<file path="config.mk">
export PLATFORM = ihp-sg13g2
export DESIGN_NAME = ram_digit_writer
export DESIGN_NICKNAME = d
export VERILOG_FILES = /design/src/rtl/ram_digit_writer.sv
export SDC_FILE = /design/constraint.sdc
export NUM_CORES = 1
export LEC_CHECK = 0
export BUFFER_PORTS_ARGS = -buffer_cell sg13g2_buf_2
export CAP_MARGIN = 20
export CELL_PAD_IN_SITES_DETAIL_PLACEMENT = 1
export CELL_PAD_IN_SITES_GLOBAL_PLACEMENT = 1
export CORE_MARGIN = 20
export CORE_UTILIZATION = 53
export DETAILED_ROUTE_END_ITERATION = 6
export PLACE_DENSITY_LB_ADDON = 0.1
export SLEW_MARGIN = 15
export SYNTH_ARGS = -nofsm -noshare
export SYNTH_HDL_FRONTEND = slang
export SYNTH_SLANG_ARGS = --single-unit
</file>
<file path="constraint.sdc">
create_clock -name clk -period 2.89 [get_ports clk]
set_clock_uncertainty 0.05 [all_clocks]
set_input_delay 0.1445 -clock clk [delete_from_list [all_inputs] [get_ports clk]]
set_output_delay 0.1445 -clock clk [all_outputs]
set_load 0.05 [all_outputs]
</file>
<file path="src/rtl/ram_digit_writer.sv">
// Buffers single-cell digit writes and whole-screen fills into a text RAM, writing only during blanking.
// Latency: a popped request or fill step appears on the RAM port one cycle after the sampling edge.
// Backpressure: req_ready drops when the request FIFO is full or a fill is running; display_on=1 stalls all writes.
module ram_digit_writer #(
    parameter int FIFO_DEPTH = 4
) (
    input  logic                          clk,
    input  logic                          reset_n,
    input  logic                          display_on,
    input  logic                          req_valid,
    output logic                          req_ready,
    input  logic [4:0]                    req_row,
    input  logic [4:0]                    req_col,
    input  logic [3:0]                    req_digit,
    input  logic                          fill_start,
    input  logic [3:0]                    fill_digit,
    output logic                          ram_req,
    output logic [9:0]                    ram_addr,
    output logic [7:0]                    ram_din,
    output logic                          ram_we,
    output logic                          busy,
    output logic [$clog2(FIFO_DEPTH):0]   fifo_count
);

    localparam int PW = $clog2(FIFO_DEPTH);
    localparam int CW = PW + 1;
    localparam logic [9:0] LAST_ADDR = 10'd1023;

    typedef enum logic {IDLE, FILL} state_t;

    state_t         state;
    logic [13:0]    mem [FIFO_DEPTH];
    logic [PW-1:0]  wr_ptr;
    logic [PW-1:0]  rd_ptr;
    logic [9:0]     fill_addr;
    logic [3:0]     fill_val;
    logic           push;
    logic           pop;
    logic [13:0]    head;

    // Fills lock out new requests so the screen-wide write is never interleaved with cell writes.
    assign req_ready = (fifo_count < CW'(FIFO_DEPTH)) && (state != FILL);
    assign push      = req_valid && req_ready;
    // A fill request takes priority over draining the FIFO; queued entries wait until the fill ends.
    assign pop       = (state == IDLE) && !fill_start && (fifo_count != '0) && !display_on;
    assign head      = mem[rd_ptr];
    assign ram_we    = ram_req;

    // FIFO storage: entries are {row, col, digit} in arrival order; no reset needed on the data.
    always_ff @(posedge clk) begin
        if (push) begin
            mem[wr_ptr] <= {req_row, req_col, req_digit};
        end
    end

    // FIFO pointers and occupancy; a simultaneous push and pop leaves the count unchanged.
    always_ff @(posedge clk or negedge reset_n) begin
        if (!reset_n) begin
            wr_ptr     <= '0;
            rd_ptr     <= '0;
            fifo_count <= '0;
        end else begin
            if (push) begin
                wr_ptr <= wr_ptr + 1'b1;
            end
            if (pop) begin
                rd_ptr <= rd_ptr + 1'b1;
            end
            case ({push, pop})
                2'b10:   fifo_count <= fifo_count + 1'b1;
                2'b01:   fifo_count <= fifo_count - 1'b1;
                default: fifo_count <= fifo_count;
            endcase
        end
    end

    // Control FSM with registered RAM port; the write strobe defaults low every cycle.
    always_ff @(posedge clk or negedge reset_n) begin
        if (!reset_n) begin
            state     <= IDLE;
            fill_addr <= '0;
            fill_val  <= '0;
            ram_req   <= 1'b0;
            ram_addr  <= '0;
            ram_din   <= '0;
            busy      <= 1'b0;
        end else begin
            ram_req <= 1'b0;
            case (state)
                IDLE: begin
                    if (fill_start) begin
                        fill_val  <= fill_digit;
                        fill_addr <= '0;
                        state     <= FILL;
                        busy      <= 1'b1;
                    end else if (pop) begin
                        ram_req  <= 1'b1;
                        ram_addr <= head[13:4];
                        ram_din  <= {4'b0000, head[3:0]};
                    end
                end
                FILL: begin
                    // Pause on active video; the last address ends the fill without wrapping.
                    if (!display_on) begin
                        ram_req  <= 1'b1;
                        ram_addr <= fill_addr;
                        ram_din  <= {4'b0000, fill_val};
                        if (fill_addr == LAST_ADDR) begin
                            state <= IDLE;
                            busy  <= 1'b0;
                        end else begin
                            fill_addr <= fill_addr + 1'b1;
                        end
                    end
                end
                default: begin
                    state <= IDLE;
                    busy  <= 1'b0;
                end
            endcase
        end
    end

endmodule
</file>
# Yosys cells after proc, flatten, opt, wreduce, memory -nomap -nowiden
# Memory sizes are Yosys's and may differ from the RTL's.
# Cells that the tools add are included.
# word_totals
register_bits	42
ramBits	56
in_bits	23
output_inout_bits	25
elab_cells	67
memories	1
# classes
add_sub_neg	5
order_cmp	1
n_eq_ne	9
mux	27
bitwise	1
reduce_logical	13
# mem_list
name	depth	word_bits	rd	rd_ports_with_merged_regs	write_ports	line	text
mem	4	14	1	0	1	32	logic [13:0] mem [FIFO_DEPTH];
# ops
cell	count
$mux W10	6
$pmux W10 S2	2
$mux W8	3
$pmux W8 S2	1
$mux W1	11
$add A10 B1 Y10 const B	1
$eq A10 B10 Y1 const B	1
$ne A2 B2 Y1 const B	5
$reduce_and A3 Y1	3
$pmux W1 S2	3
$pmux W3 S2	1
$logic_and A1 B1 Y1	5
$add A2 B1 Y2 const B	2
$add A3 B1 Y3 const B	1
$lt A3 B3 Y1 const B	1
$reduce_bool A3 Y1	1
$sub A3 B1 Y3 const B	1
$eq A2 B1 Y1 const B	1
$eq A2 B2 Y1 const B	1
$logic_not A1 Y1	2
$ne A2 B1 Y1 const B	1
$reduce_and A2 Y1	1
$reduce_bool A2 Y1	1
$not A1 Y1	1

# Logic depth before layout (Yosys ltp)
# Gate-level depths: netlist of the first run.
# logic_depth
depth_word	7
depth_mapped	7
mapped_depth_nobuf	4

# Worst setup path after synthesis of the first run
# OpenSTA, ideal clock, no wires.
# synth_path
kind	register to register
startpoint	register fifo_count[2]
endpoint	memory mem[0][10]
setup_time_ns	0.122
arrival_ns	1.232
required_ns	2.718
path_slack_ns	1.487
stages_incl_launch_ff	6
synth_period_minus_slack_ns	1.403
cell_sequence	dfrbpq_1 nor2_2 nand2_1 nor3_2 buf_8 mux2_1
# synth_between
elab_chain_len	5
# synth_rtl
item	line	text
from (decl)	22	output logic [$clog2(FIFO_DEPTH):0] fifo_count
from (signal assigned)	70	2'b10: fifo_count <= fifo_count + 1'b1;
from (signal assigned)	71	2'b01: fifo_count <= fifo_count - 1'b1;
from (signal assigned)	72	default: fifo_count <= fifo_count;
$lt A3 B3 Y1	42	assign req_ready = (fifo_count < CW'(FIFO_DEPTH)) && (state != FILL);
$logic_and A1 B1 Y1	42	
named net req_ready	11	output logic req_ready,
$logic_and A1 B1 Y1	43	assign push = req_valid && req_ready;
$mux W1	51	if (push) begin
$mux W1 (implied by the code)	52	mem[wr_ptr] <= {req_row, req_col, req_digit};
to (decl)	32	
# The timed path passes the listed nets, and every way through them passes these cells.

# Worst setup path after layout of the first run
# layout_path
startpoint	register fifo_count[2]
endpoint	memory mem[3][6]
# layout_between
elab_chain_len	5
# layout_rtl
item	line
$lt A3 B3 Y1	42
$logic_and A1 B1 Y1	42
$logic_and A1 B1 Y1	43
$mux W1	51
$mux W1 (implied by the code)	52
# No other way between the ends.

==> qor.tcl, run 1 <==
set qor(cp.arrival_ps) 1770
set qor(min_period_ps) 1600
set qor(cellInternalPower_uw) 2450
set qor(wl_metal3_mm) 5.90
set qor(grt_pass1_vias) 3134
set qor(num_antenna_cells) 0
set qor(status) {finished, violations left}
set qor(drive_gt1_share_pct) 13.1
set qor(tritoncts) {built}
set qor(violations) {max-fanout violations}
set qor(final.period_utilization_pct) 55.5
set qor(route.detailed.vias_per_inst) 5.99
set qor(accumulated_negative_setup_slack_ps) 0
set qor(metal4_usage_pct) 0
set qor(timing.critical_path.fanout_max) 8
set qor(clock.fmax_mhz) 623
set qor(placed_instance_area_sq_mm) 0.00855
set qor(cts_inserted_buffers) 17
set qor(synth_top_cell_area_share_pct) 57.9
set qor(die_w_microns) 162
set qor(initial_util_pct) 55.7
set qor(metal2_usage_pct) 17.6
set qor(dr.first_iter.drc_count) 124
set qor(pins_over_their_fanout_limit) 1
set qor(tapcell.inserted) 0
set qor(timing_worst_slew_pin_value_ps) 460
set qor(yosys.cell_count.top_type) {dfrbpq_1}
set qor(clock-sinks) 94
set qor(drt_pre_antenna_iters) 4
set qor(die_outline_area_sq_mm) 0.0264
set qor(place_inst) 440
set qor(path_class) {flip-flop to flip-flop}
set qor(cts_buffer_depth) 2
set qor(finalPower_uw) 3010
set qor(setup.worst_path.start_class) {flip-flop}
set qor(wl_metal4_microns) 238
set qor(pwr-share-comb_pct) 11.0
set qor(timing.critical_path.to_type) {flip-flop}
set qor(num-nets-final) 503
set qor(wirelength_mm) 13.1
set qor(synth.cell_area_sq_mm) 0.00795
set qor(synthCells) 342
set qor(grt_pass1_wl_mm) 20.6
set qor(grt_max_degree) 17
set qor(synth_area_per_cell_sq_um) 23.3
set qor(gr-usage-all-layers_pct) 6.98
set qor(postSynthRegisterBits) 94
set qor(num_rows) 31
set qor(grt_remaining_overflow) 0
set qor(final_cell_count_no_fill) 480
set qor(final_cell_area_sq_mm) 0.00930
set qor(io_buffers) 43
set qor(synth_sequential_area_ratio_pct) 57.9
set qor(clock-root-buffer) {buf_4}
set qor(post_synth_top_area_cell) {dfrbpq_1}
set qor(seqPwrFrac_pct) 64.9
set qor(yosys-top-cells-count) {dfrbpq_1, mux2_1, nand2_1}
set qor(postRouteAntennaNets) 0
set qor(die_h_microns) 162
set qor(antenna_found_initial) 0
set qor(cp.required_ps) 3060
set qor(routedWlPerCell_microns) 27.3
set qor(setup_violations) 0
set qor(synth_ff_type) {dfrbpq_1}
set qor(signed_area_change_from_the_synthesized_netlist_to_the_final_layout_pct) 16.9
set qor(routed-via-count) 2873
set qor(relSlewSlack_pct) 81.6
set qor(grt_setup_unrepaired) {false}
set qor(holdCritPathClass) {input pin to flip-flop}
set qor(num_io_pins) 48
set qor(netlist-cell-type-count) 33
set qor(grt_util_metal3_pct) 11.1
set qor(gp_congestion) 0.498
set qor(route.layer.metal2.wl_mm) 6.96
set qor(swShare_pct) 18.7
set qor(clk-insertion-delay-late_ps) 330
set qor(clkTransAtPathRegs_ps) 40
set qor(post-dp-hpwl_mm) 9.81
set qor(timing.final.max_slew_violations) 0
set qor(htree_levels) 4
set qor(synth.area.top_cells) {dfrbpq_1, mux2_1, mux4_1}
set qor(worst_ir_drop_vdd_mv) 3.47
set qor(post-route-drc-count) 0
set qor(leakagePower_uw) 0.325
set qor(synth-warning-count) 1
set qor(gr-max-usage-layer) {Metal2}
set qor(cellPowerDensity_mw_per_mm2) 323
set qor(power.clock.fraction_pct) 24.1
set qor(netSwitchingPower_uw) 562
set qor(max_cap_violations) 0
set qor(core_ar_sq_mm) 0.0143
set qor(timing_hold_violations_final) 0
==> flip-flops by register name (all words and copies together), names as in the netlist, 2 cells and up <==
register    flops
fifo_count      3
fill_addr      10
fill_val        4
mem            56
ram_addr       10
ram_din         4
rd_ptr          2
wr_ptr          2
==> layout by cell type, fill, tap and decap left out, drive strengths merged, types with 14 or more instances in the layout <==
cell	n
nand2	26
dfrbpq	94
mux4	14
buf	83
a22oi	16
inv	24
tiehi	56
mux2	61
a21oi	19
dlygate4sd3	21
==> area by class of cell <==
cell class | count | area [sq um]
clock buffers | 17 | 392
clock inverters | 2 | 10.9
fillers | 809 | 4990
inverters | 22 | 120
multi-input cells | 198 | 2840
flip-flops and latches | 94 | 4600
tie cells | 60 | 435
repair buffers | 87 | 900
==> logic make-up after synthesis <==
logic type | synth area share [%]
flip-flops | 57.9
multiplexers | 20.6
AND/OR/NAND/NOR | 7.37
AO/OA/AOI/OAI | 6.38
buffers and inverters | 6.25
XOR/XNOR | 1.28
other | 0.183
==> worst paths after layout <==
| kind | startpoint | to | slack, ps | cells past startpoint |
|---|---|---|---|---|
| worst min-delay path | display_on | fill_addr[1] | 20 | 4 |
| worst max-delay path | fifo_count[2] | mem[3][6] | 1290 | 5 |
| worst min register to register | ram_din[3] | ram_din[3] | 250 | 2 |
| min in group asynchronous | reset_n | fifo_count[0] | 370 | 2 |
| max in group asynchronous | reset_n | ram_addr[5] | 1690 | 5 |
| worst max register to register | fifo_count[2] | mem[3][6] | 1290 | 5 |
==> power by group through the flow <==
stage | registers [uW] | clock network [uW] | logic, uW
after CTS | 1950 | 743 | 334
final | 1950 | 725 | 332
after global routing | 1960 | 787 | 357
after global placement | 1970 | 0 | 309
after detailed placement | 1970 | 0 | 315
after floorplan | 2030 | 0 | 149
==> metrics by stage <==
step / utilization, % / setup WS [ps] / hold WS, ps
global placement: 59.9 / 1310 / 236
CTS: 65.1 / 1300 / 10.4
global route: 65.1 / 1170 / 9.34
finish: 65.1 / 1290 / 24.4
detailed placement: 59.9 / 1320 / 237
floorplan: - / 1490 / 192
==> routing by layer <==
metal / share of wire [%] / vias up
Metal1: - / 1516
Metal2: 53 / 1318
Metal3: 45 / 39
Metal4: 1.8 / 0
Metal5: 0 / -
==> critical path: stages (launching register included) <==
cell      delay (ps)
dfrbpq_1         210
nor2_2           120
and2_1           190
nand3_1          420
buf_1            310
mux2_1           190
==> repair_timing <==
action | in CTS | in global routing
endpoints found under the setup margin | 0 | 0
setup buffers | 0 | 0
hold buffers | 21 | 0
endpoints found under the hold margin | 68 | 0
resized for setup | 0 | 0
(Power assumes the default switching activity.)
==> run 2: changes to the inputs <==
- CORE_UTILIZATION: 53 -> 44
- clock period: 2.89 -> 1.3 ns (I/O delays scaled with it)
==> run 2 against run 1 <==
Against the previous run:
- the flow still finishes with violations (max-fanout violations)
- register-to-register slack worse by 1200 ps
- cell count up 6.0%
- non-clock buffer count up 29
- combinational power rose to 2.5 times the previous value
- worst hold slack better by 210 ps
- via count up 1.0%
- largest power group unchanged
- highest routed layer unchanged
==> qor.tcl, run 2 (synthesis results as in run 1) <==
set qor(violations) {max-fanout violations}
set qor(placed_instance_area_sq_mm) 0.00878 ;# +2.7%
set qor(final.period_utilization_pct) 92.8 ;# +37 points
set qor(wirelength_mm) 14.1 ;# +7.9%
set qor(postRouteAntennaNets) 0 ;# unchanged
set qor(clkTransAtPathRegs_ps) 40 ;# about the same
set qor(cts_buffer_depth) 2 ;# unchanged
set qor(final_common_cell) {dfrbpq_1}
set qor(io_buffers) 43 ;# unchanged
set qor(post-route-drc-count) 0 ;# unchanged
set qor(route.detailed.vias_per_inst) 5.70 ;# -4.7%
set qor(die_outline_area_sq_mm) 0.0304 ;# +15%
set qor(clock-root-buffer) {buf_4}
set qor(top_layer) {Metal4}
set qor(leakagePower_uw) 0.498 ;# +53%
set qor(timing.hold.worst.start) {fill_digit[3]}
set qor(initial_util_pct) 46.2 ;# -9.5 points
set qor(wl_metal3_mm) 6.30 ;# +6.9%
set qor(worst_setup_path_startpoint) {state}
set qor(routed-via-count) 2902 ;# +1.0%
set qor(fin_ws_ps) 93.4 ;# -1190 ps
set qor(post-dp-hpwl_mm) 10.9 ;# +11%
set qor(antenna_found_initial) 0 ;# unchanged
set qor(holdCritPathClass) {input pin to flip-flop}
set qor(top_register) {mem}
set qor(setup.worst_path.start_class) {flip-flop}
set qor(reg_top3) {mem x56, fill_addr x10, ram_addr x10}
set qor(cp.arrival_ps) 1380 ;# -390 ps
set qor(grt_pass1_wl_mm) 22.3 ;# +8.0%
set qor(num-nets-final) 532 ;# +5.8%
set qor(dp_worst_setup_slack_ps) 52.8 ;# -1260 ps
set qor(final_cell_area_sq_mm) 0.00957 ;# +2.9%
set qor(relSlewSlack_pct) 88.0 ;# +6.4 points
set qor(routedWlPerCell_microns) 27.8 ;# +1.8%
set qor(num_rows) 34 ;# +9.7%
set qor(timing.critical_path.fanout_max) 8 ;# unchanged
set qor(drive_gt1_share_pct) 15.3 ;# +2.2 points
set qor(accumulated_negative_setup_slack_ps) 0 ;# unchanged
set qor(num_antenna_cells) 0 ;# unchanged
set qor(grt_max_degree) 17 ;# unchanged
set qor(drt_pre_antenna_iters) 3 ;# -1
set qor(grt_setup_unrepaired) {false}
set qor(largest_reg_flops) 56 ;# unchanged
set qor(grt_pass1_vias) 3318 ;# +5.9%
set qor(clock-sinks) 94 ;# unchanged
set qor(gp_congestion) 0.491 ;# -1.4%
set qor(pins_over_their_fanout_limit) 1 ;# unchanged
set qor(die_w_microns) 174 ;# +7.4%
set qor(gr-usage-all-layers_pct) 6.48 ;# -0.50 points
set qor(timing_worst_slew_pin_value_ps) 300 ;# -160 ps
set qor(min_period_ps) 1210 ;# -398 ps
set qor(cts_inserted_buffers) 17 ;# unchanged
set qor(signed_area_change_from_the_synthesized_netlist_to_the_final_layout_pct) 20.3
set qor(max_cap_violations) 0 ;# unchanged
set qor(finalPower_uw) 6770 ;# +130%
set qor(route.layer.metal2.wl_mm) 7.80 ;# +12%
set qor(core_ar_sq_mm) 0.0172 ;# +20%
set qor(tapcell.inserted) 0 ;# unchanged
set qor(setup_violations) 0 ;# unchanged
set qor(num_io_pins) 48 ;# unchanged
set qor(grt_remaining_overflow) 0 ;# unchanged
set qor(wl_metal4_microns) 32 ;# -87%
set qor(htree_levels) 4 ;# unchanged
set qor(die_h_microns) 174 ;# +7.4%
set qor(tritoncts) {built}
set qor(filler_cell_count) 1039 ;# +28%
set qor(cellPowerDensity_mw_per_mm2) 708 ;# +120%
set qor(r2r_start) {state}
set qor(cp.required_ps) 1470 ;# -1590 ps
set qor(worst_ir_drop_vdd_mv) 7.36 ;# +110%
set qor(path_class) {flip-flop to flip-flop}
set qor(status) {finished, violations left}
set qor(dr.first_iter.drc_count) 77 ;# -38%
set qor(clock.fmax_mhz) 829 ;# +33%
set qor(timing.final.max_slew_violations) 0 ;# unchanged
set qor(timing_hold_violations_final) 0 ;# unchanged
set qor(timing.critical_path.to_type) {flip-flop}
set qor(clk-insertion-delay-late_ps) 340 ;# about the same
set qor(layout.cells.most_common_list) {dfrbpq_1, mux2_1, tiehi}
-- run 2: changes by cell type in the layout (fill, tap and decap cells not counted) --
cell	before	now
nor3_2	1	2
dfrbpq_1	94	93
nor3_1	6	5
buf_2	43	51
buf_4	1	4
nand2_2	0	1
buf_1	23	40
and2_2	0	1
dlygate4sd3_1	21	22
dfrbpq_2	0	1
nand2_1	26	25
and2_1	4	3
-- run 2: final timing paths --
check / to / slack [ps] / depth (start not counted)
worst max-delay path: fill_addr[6] / 90 / 6
worst min-delay path: fill_val[3] / 240 / 3
worst max register to register: fill_addr[6] / 90 / 6
worst min register to register: ram_din[2] / 240 / 2
max in group asynchronous: fill_addr[6] / 580 / 3
min in group asynchronous: ram_req / 290 / 2
-- run 2: layout make-up --
| type | instances | area (sq um) | share of cell area (%) |
|---|---|---|---|
| Tie cell | 60 | 435 | 4.55 |
| Clock buffer | 17 | 392 | 4.10 |
| Clock inverter | 2 | 10.9 | 0.114 |
| Timing Repair Buffer | 116 | 1160 | 12.1 |
| Multi-Input combinational cell | 198 | 2850 | 29.8 |
| Sequential cell | 94 | 4610 | 48.1 |
| Inverter | 22 | 120 | 1.25 |
-- run 2: critical path: stages (launching register included) --
cell and delay, ps:
dfrbpq_1 240, buf_1 130, buf_2 140, buf_1 150, buf_1 170, and4_1 170, nor3_1 40
-- run 2: metrics by stage --
| stage | hold slack [ps] | utilization, % | cells |
|---|---|---|---|
| 2_1_floorplan | 112 | - | 400 |
| 3_3_place_gp | 208 | 51.0 | 467 |
| 3_5_place_dp | 212 | 51.0 | 467 |
| 4_1_cts | 226 | 55.5 | 508 |
| 5_1_grt | 225 | 55.6 | 509 |
| 6_report | 235 | 55.6 | 509 |
-- run 2: metal layers --
layer | vias up | GRT usage (%)
Metal1 | 1580 | -
Metal2 | 1316 | 16.3
Metal3 | 6 | 10.3
Metal4 | 0 | 0
Metal5 | - | 0
-- run 2: repair_timing --
action                                 4_1_cts  5_1_grt
setup buffers                                0        1
setup endpoints to repair                    0       11
resized for setup                            0        3
hold buffers                                22        0
endpoints found under the hold margin       70        0
-- run 2: where the power goes --
| part | switching, uW | internal (uW) | total (uW) |
|---|---|---|---|
| sequential | 96.0 | 4190 | 4290 |
| combinational | 498 | 340 | 838 |
| clock | 709 | 933 | 1640 |
| total | 1300 | 5470 | 6770 |
==> run 3: changes to the inputs <==
- CORE_UTILIZATION: 44 -> 53
- MAX_ROUTING_LAYER: unset -> Metal4
- RECOVER_POWER: unset -> 25
- clock period: 1.3 -> 1.4 ns (I/O delays scaled with it)
==> run 3 against run 2 <==
Against the previous run:
- the run still ends with max-fanout violations unresolved
- clock power fell by 8%
- sequential share of layout area up 0.89 points
- worst hold slack improved by 9.5 ps
- die area fell by 13%
- cell count is 2.9% lower
- critical path depth is the same
- worst setup slack improved by 6.4 ps
- first-iteration DRC count rose by 100%
- global-route usage up 3.6 points
- register-to-register slack hardly changed
- critical path type unchanged
- critical endpoint is now ram_addr[3]
- largest cell class unchanged
==> qor.tcl, run 3 (synthesis results as in run 1) <==
set qor(status) {finished, violations left}
set qor(violations) {max-fanout violations}
set qor(tritoncts) {built}
set qor(clk-insertion-delay-late_ps) 330 ;# about the same
set qor(core_ar_sq_mm) 0.0143 ;# -17%
set qor(drive_gt1_share_pct) 10.5 ;# -4.8 points
set qor(min_period_ps) 1300 ;# +93.6 ps
set qor(holdCritPathClass) {flip-flop to flip-flop}
set qor(grt_remaining_overflow) 0 ;# unchanged
set qor(post-route-drc-count) 0 ;# unchanged
set qor(clock.fmax_mhz) 769 ;# -7.2%
set qor(route.detailed.vias_per_inst) 5.96 ;# +4.6%
set qor(swShare_pct) 19.0 ;# -0.23 points
set qor(die_h_microns) 162 ;# -6.8%
set qor(filler_cell_count) 813 ;# -22%
set qor(final.period_utilization_pct) 92.9 ;# about the same
set qor(timing.critical_path.fanout_max) 8 ;# unchanged
set qor(pwr-share-comb_pct) 11.0 ;# -1.4 points
set qor(relSlewSlack_pct) 88.1 ;# about the same
set qor(path_cells) {buf_1 > nor3_1 > a22oi_1 > buf_1 > buf_1 > a22oi_1}
set qor(antenna_found_initial) 0 ;# unchanged
set qor(tapcell.inserted) 0 ;# unchanged
set qor(power.clock.fraction_pct) 24.3 ;# about the same
set qor(cp.required_ps) 1540 ;# +70 ps
set qor(grt_pass1_wl_mm) 21.7 ;# -2.4%
set qor(cellInternalPower_uw) 5030 ;# -8.0%
set qor(slowest_stage) {nor3_1}
set qor(grt_setup_unrepaired) {false}
set qor(die_outline_area_sq_mm) 0.0264 ;# -13%
set qor(dr.first_iter.drc_count) 154 ;# +100%
set qor(num_rows) 31 ;# -8.8%
set qor(die_w_microns) 162 ;# -6.8%
set qor(postRouteAntennaNets) 0 ;# unchanged
set qor(multi_input_area_sq_mm) 0.00284 ;# -0.32%
set qor(drt_pre_antenna_iters) 4 ;# +1
set qor(seqPwrFrac_pct) 64.7 ;# +1.3 points
set qor(signed_area_change_from_the_synthesized_netlist_to_the_final_layout_pct) 18.1
set qor(number_of_buffer_and_inverter_stages_on_the_critical_path) 3 ;# -1
set qor(max_cap_violations) 0 ;# unchanged
set qor(cp.arrival_ps) 1440 ;# +60 ps
set qor(final_cell_area_sq_mm) 0.00939 ;# -1.9%
set qor(leakagePower_uw) 0.318 ;# -36%
set qor(routed-via-count) 2946 ;# +1.5%
set qor(path_class) {flip-flop to flip-flop}
set qor(clock-root-buffer) {buf_4}
set qor(grt_max_degree) 17 ;# unchanged
set qor(layout.cells.most_common_list) {dfrbpq_1, mux2_1, tiehi}
set qor(timing.critical_path.to_type) {flip-flop}
set qor(postCtsSetupBuffers) 0 ;# unchanged
set qor(timing_worst_slew_pin_value_ps) 298 ;# -2.19 ps
set qor(largest_reg_flops) 56 ;# unchanged
set qor(routedWlPerCell_microns) 27.8 ;# about the same
set qor(worst_ir_drop_vdd_mv) 12.5 ;# +70%
set qor(setup_violations) 0 ;# unchanged
set qor(placed_instance_area_sq_mm) 0.00865 ;# -1.4%
set qor(timing_hold_violations_final) 0 ;# unchanged
set qor(final_common_cell) {dfrbpq_1}
set qor(cellPowerDensity_mw_per_mm2) 662 ;# -6.5%
set qor(top_register) {mem}
set qor(post-dp-hpwl_mm) 10.5 ;# -3.6%
set qor(finalPower_uw) 6210 ;# -8.2%
set qor(cts_buffer_depth) 2 ;# unchanged
set qor(gp_congestion) 0.618 ;# +26%
set qor(io_buffers) 43 ;# unchanged
set qor(initial_util_pct) 55.7 ;# +9.5 points
set qor(num-nets-final) 517 ;# -2.8%
set qor(critical-path-top-cell-by-count) {buf_1}
set qor(htree_levels) 4 ;# unchanged
set qor(utilization_pct) 65.7 ;# +10 points
set qor(num_io_pins) 48 ;# unchanged
set qor(gr-usage-all-layers_pct) 10.0 ;# +3.6 points
set qor(netSwitchingPower_uw) 1180 ;# -9.3%
set qor(crit_family) {buffers and inverters}
set qor(accumulated_negative_setup_slack_ps) 0 ;# unchanged
set qor(setup.worst_path.start_class) {flip-flop}
set qor(clkTransAtPathRegs_ps) 40 ;# about the same
set qor(ff_latch_area_sq_mm) 0.00460 ;# about the same
set qor(reg_top3) {mem x56, fill_addr x10, ram_addr x10}
set qor(cts_inserted_buffers) 17 ;# unchanged
set qor(slowest_delay_ps) 220 ;# -20 ps
set qor(grt_pass1_vias) 3252 ;# -2.0%
set qor(timing.final.max_slew_violations) 0 ;# unchanged
set qor(pins_over_their_fanout_limit) 1 ;# unchanged
set qor(clock-sinks) 94 ;# unchanged
set qor(wirelength_mm) 13.7 ;# -3.0%
set qor(num_antenna_cells) 0 ;# unchanged
run 3: changes by cell type in the layout (fill, tap and decap cells not counted), sizes merged:
cell	before	now
buf	111	96
run 3: final cells by class:
cell class,count,share of cell area [%]
Clock buffer,17,4.17
Clock inverter,2,0.116
Inverter,22,1.28
Multi-Input combinational cell,198,30.2
Sequential cell,94,49.0
Tie cell,60,4.64
Timing Repair Buffer,101,10.5
run 3: power by group through the flow:
stage | Sequential (uW) | Clock (uW) | Combinational [uW]
finish | 4020 | 1510 | 682
global route | 4040 | 1630 | 740
CTS | 4020 | 1540 | 702
detailed placement | 4060 | 0 | 661
global placement | 4060 | 0 | 644
floorplan | 4190 | 0 | 308
run 3: worst register-to-register path, stage delays in order (launching register included):
cell	delay (ps)
dfrbpq_1	180
buf_1	130
nor3_1	220
a22oi_1	140
buf_1	180
buf_1	150
a22oi_1	110
run 3: worst paths after layout:
kind	startpoint	endpoint	slack [ps]	depth (start not counted)
max	state	ram_addr[3]	100	6
min	ram_addr[9]	ram_addr[9]	240	2
max reg2reg	state	ram_addr[3]	100	6
min reg2reg	ram_addr[9]	ram_addr[9]	240	2
max in group asynchronous	reset_n	ram_addr[6]	450	4
min in group asynchronous	reset_n	fifo_count[1]	300	2
run 3: per-layer routing:
layer	global-route usage (%)	share of wire [%]	vias to the layer above	routed length (microns)
Metal3	11.0	43	48	5880
Metal4	0.0348	1.8	0	249
Metal1	-	-	1546	-
Metal2	18.8	55	1352	7580
Metal5	-	0	-	0
run 3: repair_timing:
action	4_1_cts	5_1_grt
hold buffers	22	0
gates resized for setup	0	1
hold endpoints to repair	69	0
endpoints found under the setup margin	0	1
run 3: stage by stage:
step,instances,hold WS [ps],setup slack (ps)
2_1_floorplan,400,117,2.51
3_3_place_gp,453,210,153
3_5_place_dp,453,211,65.8
4_1_cts,494,232,65.5
5_1_grt,494,237,15.9
6_report,494,245,99.8
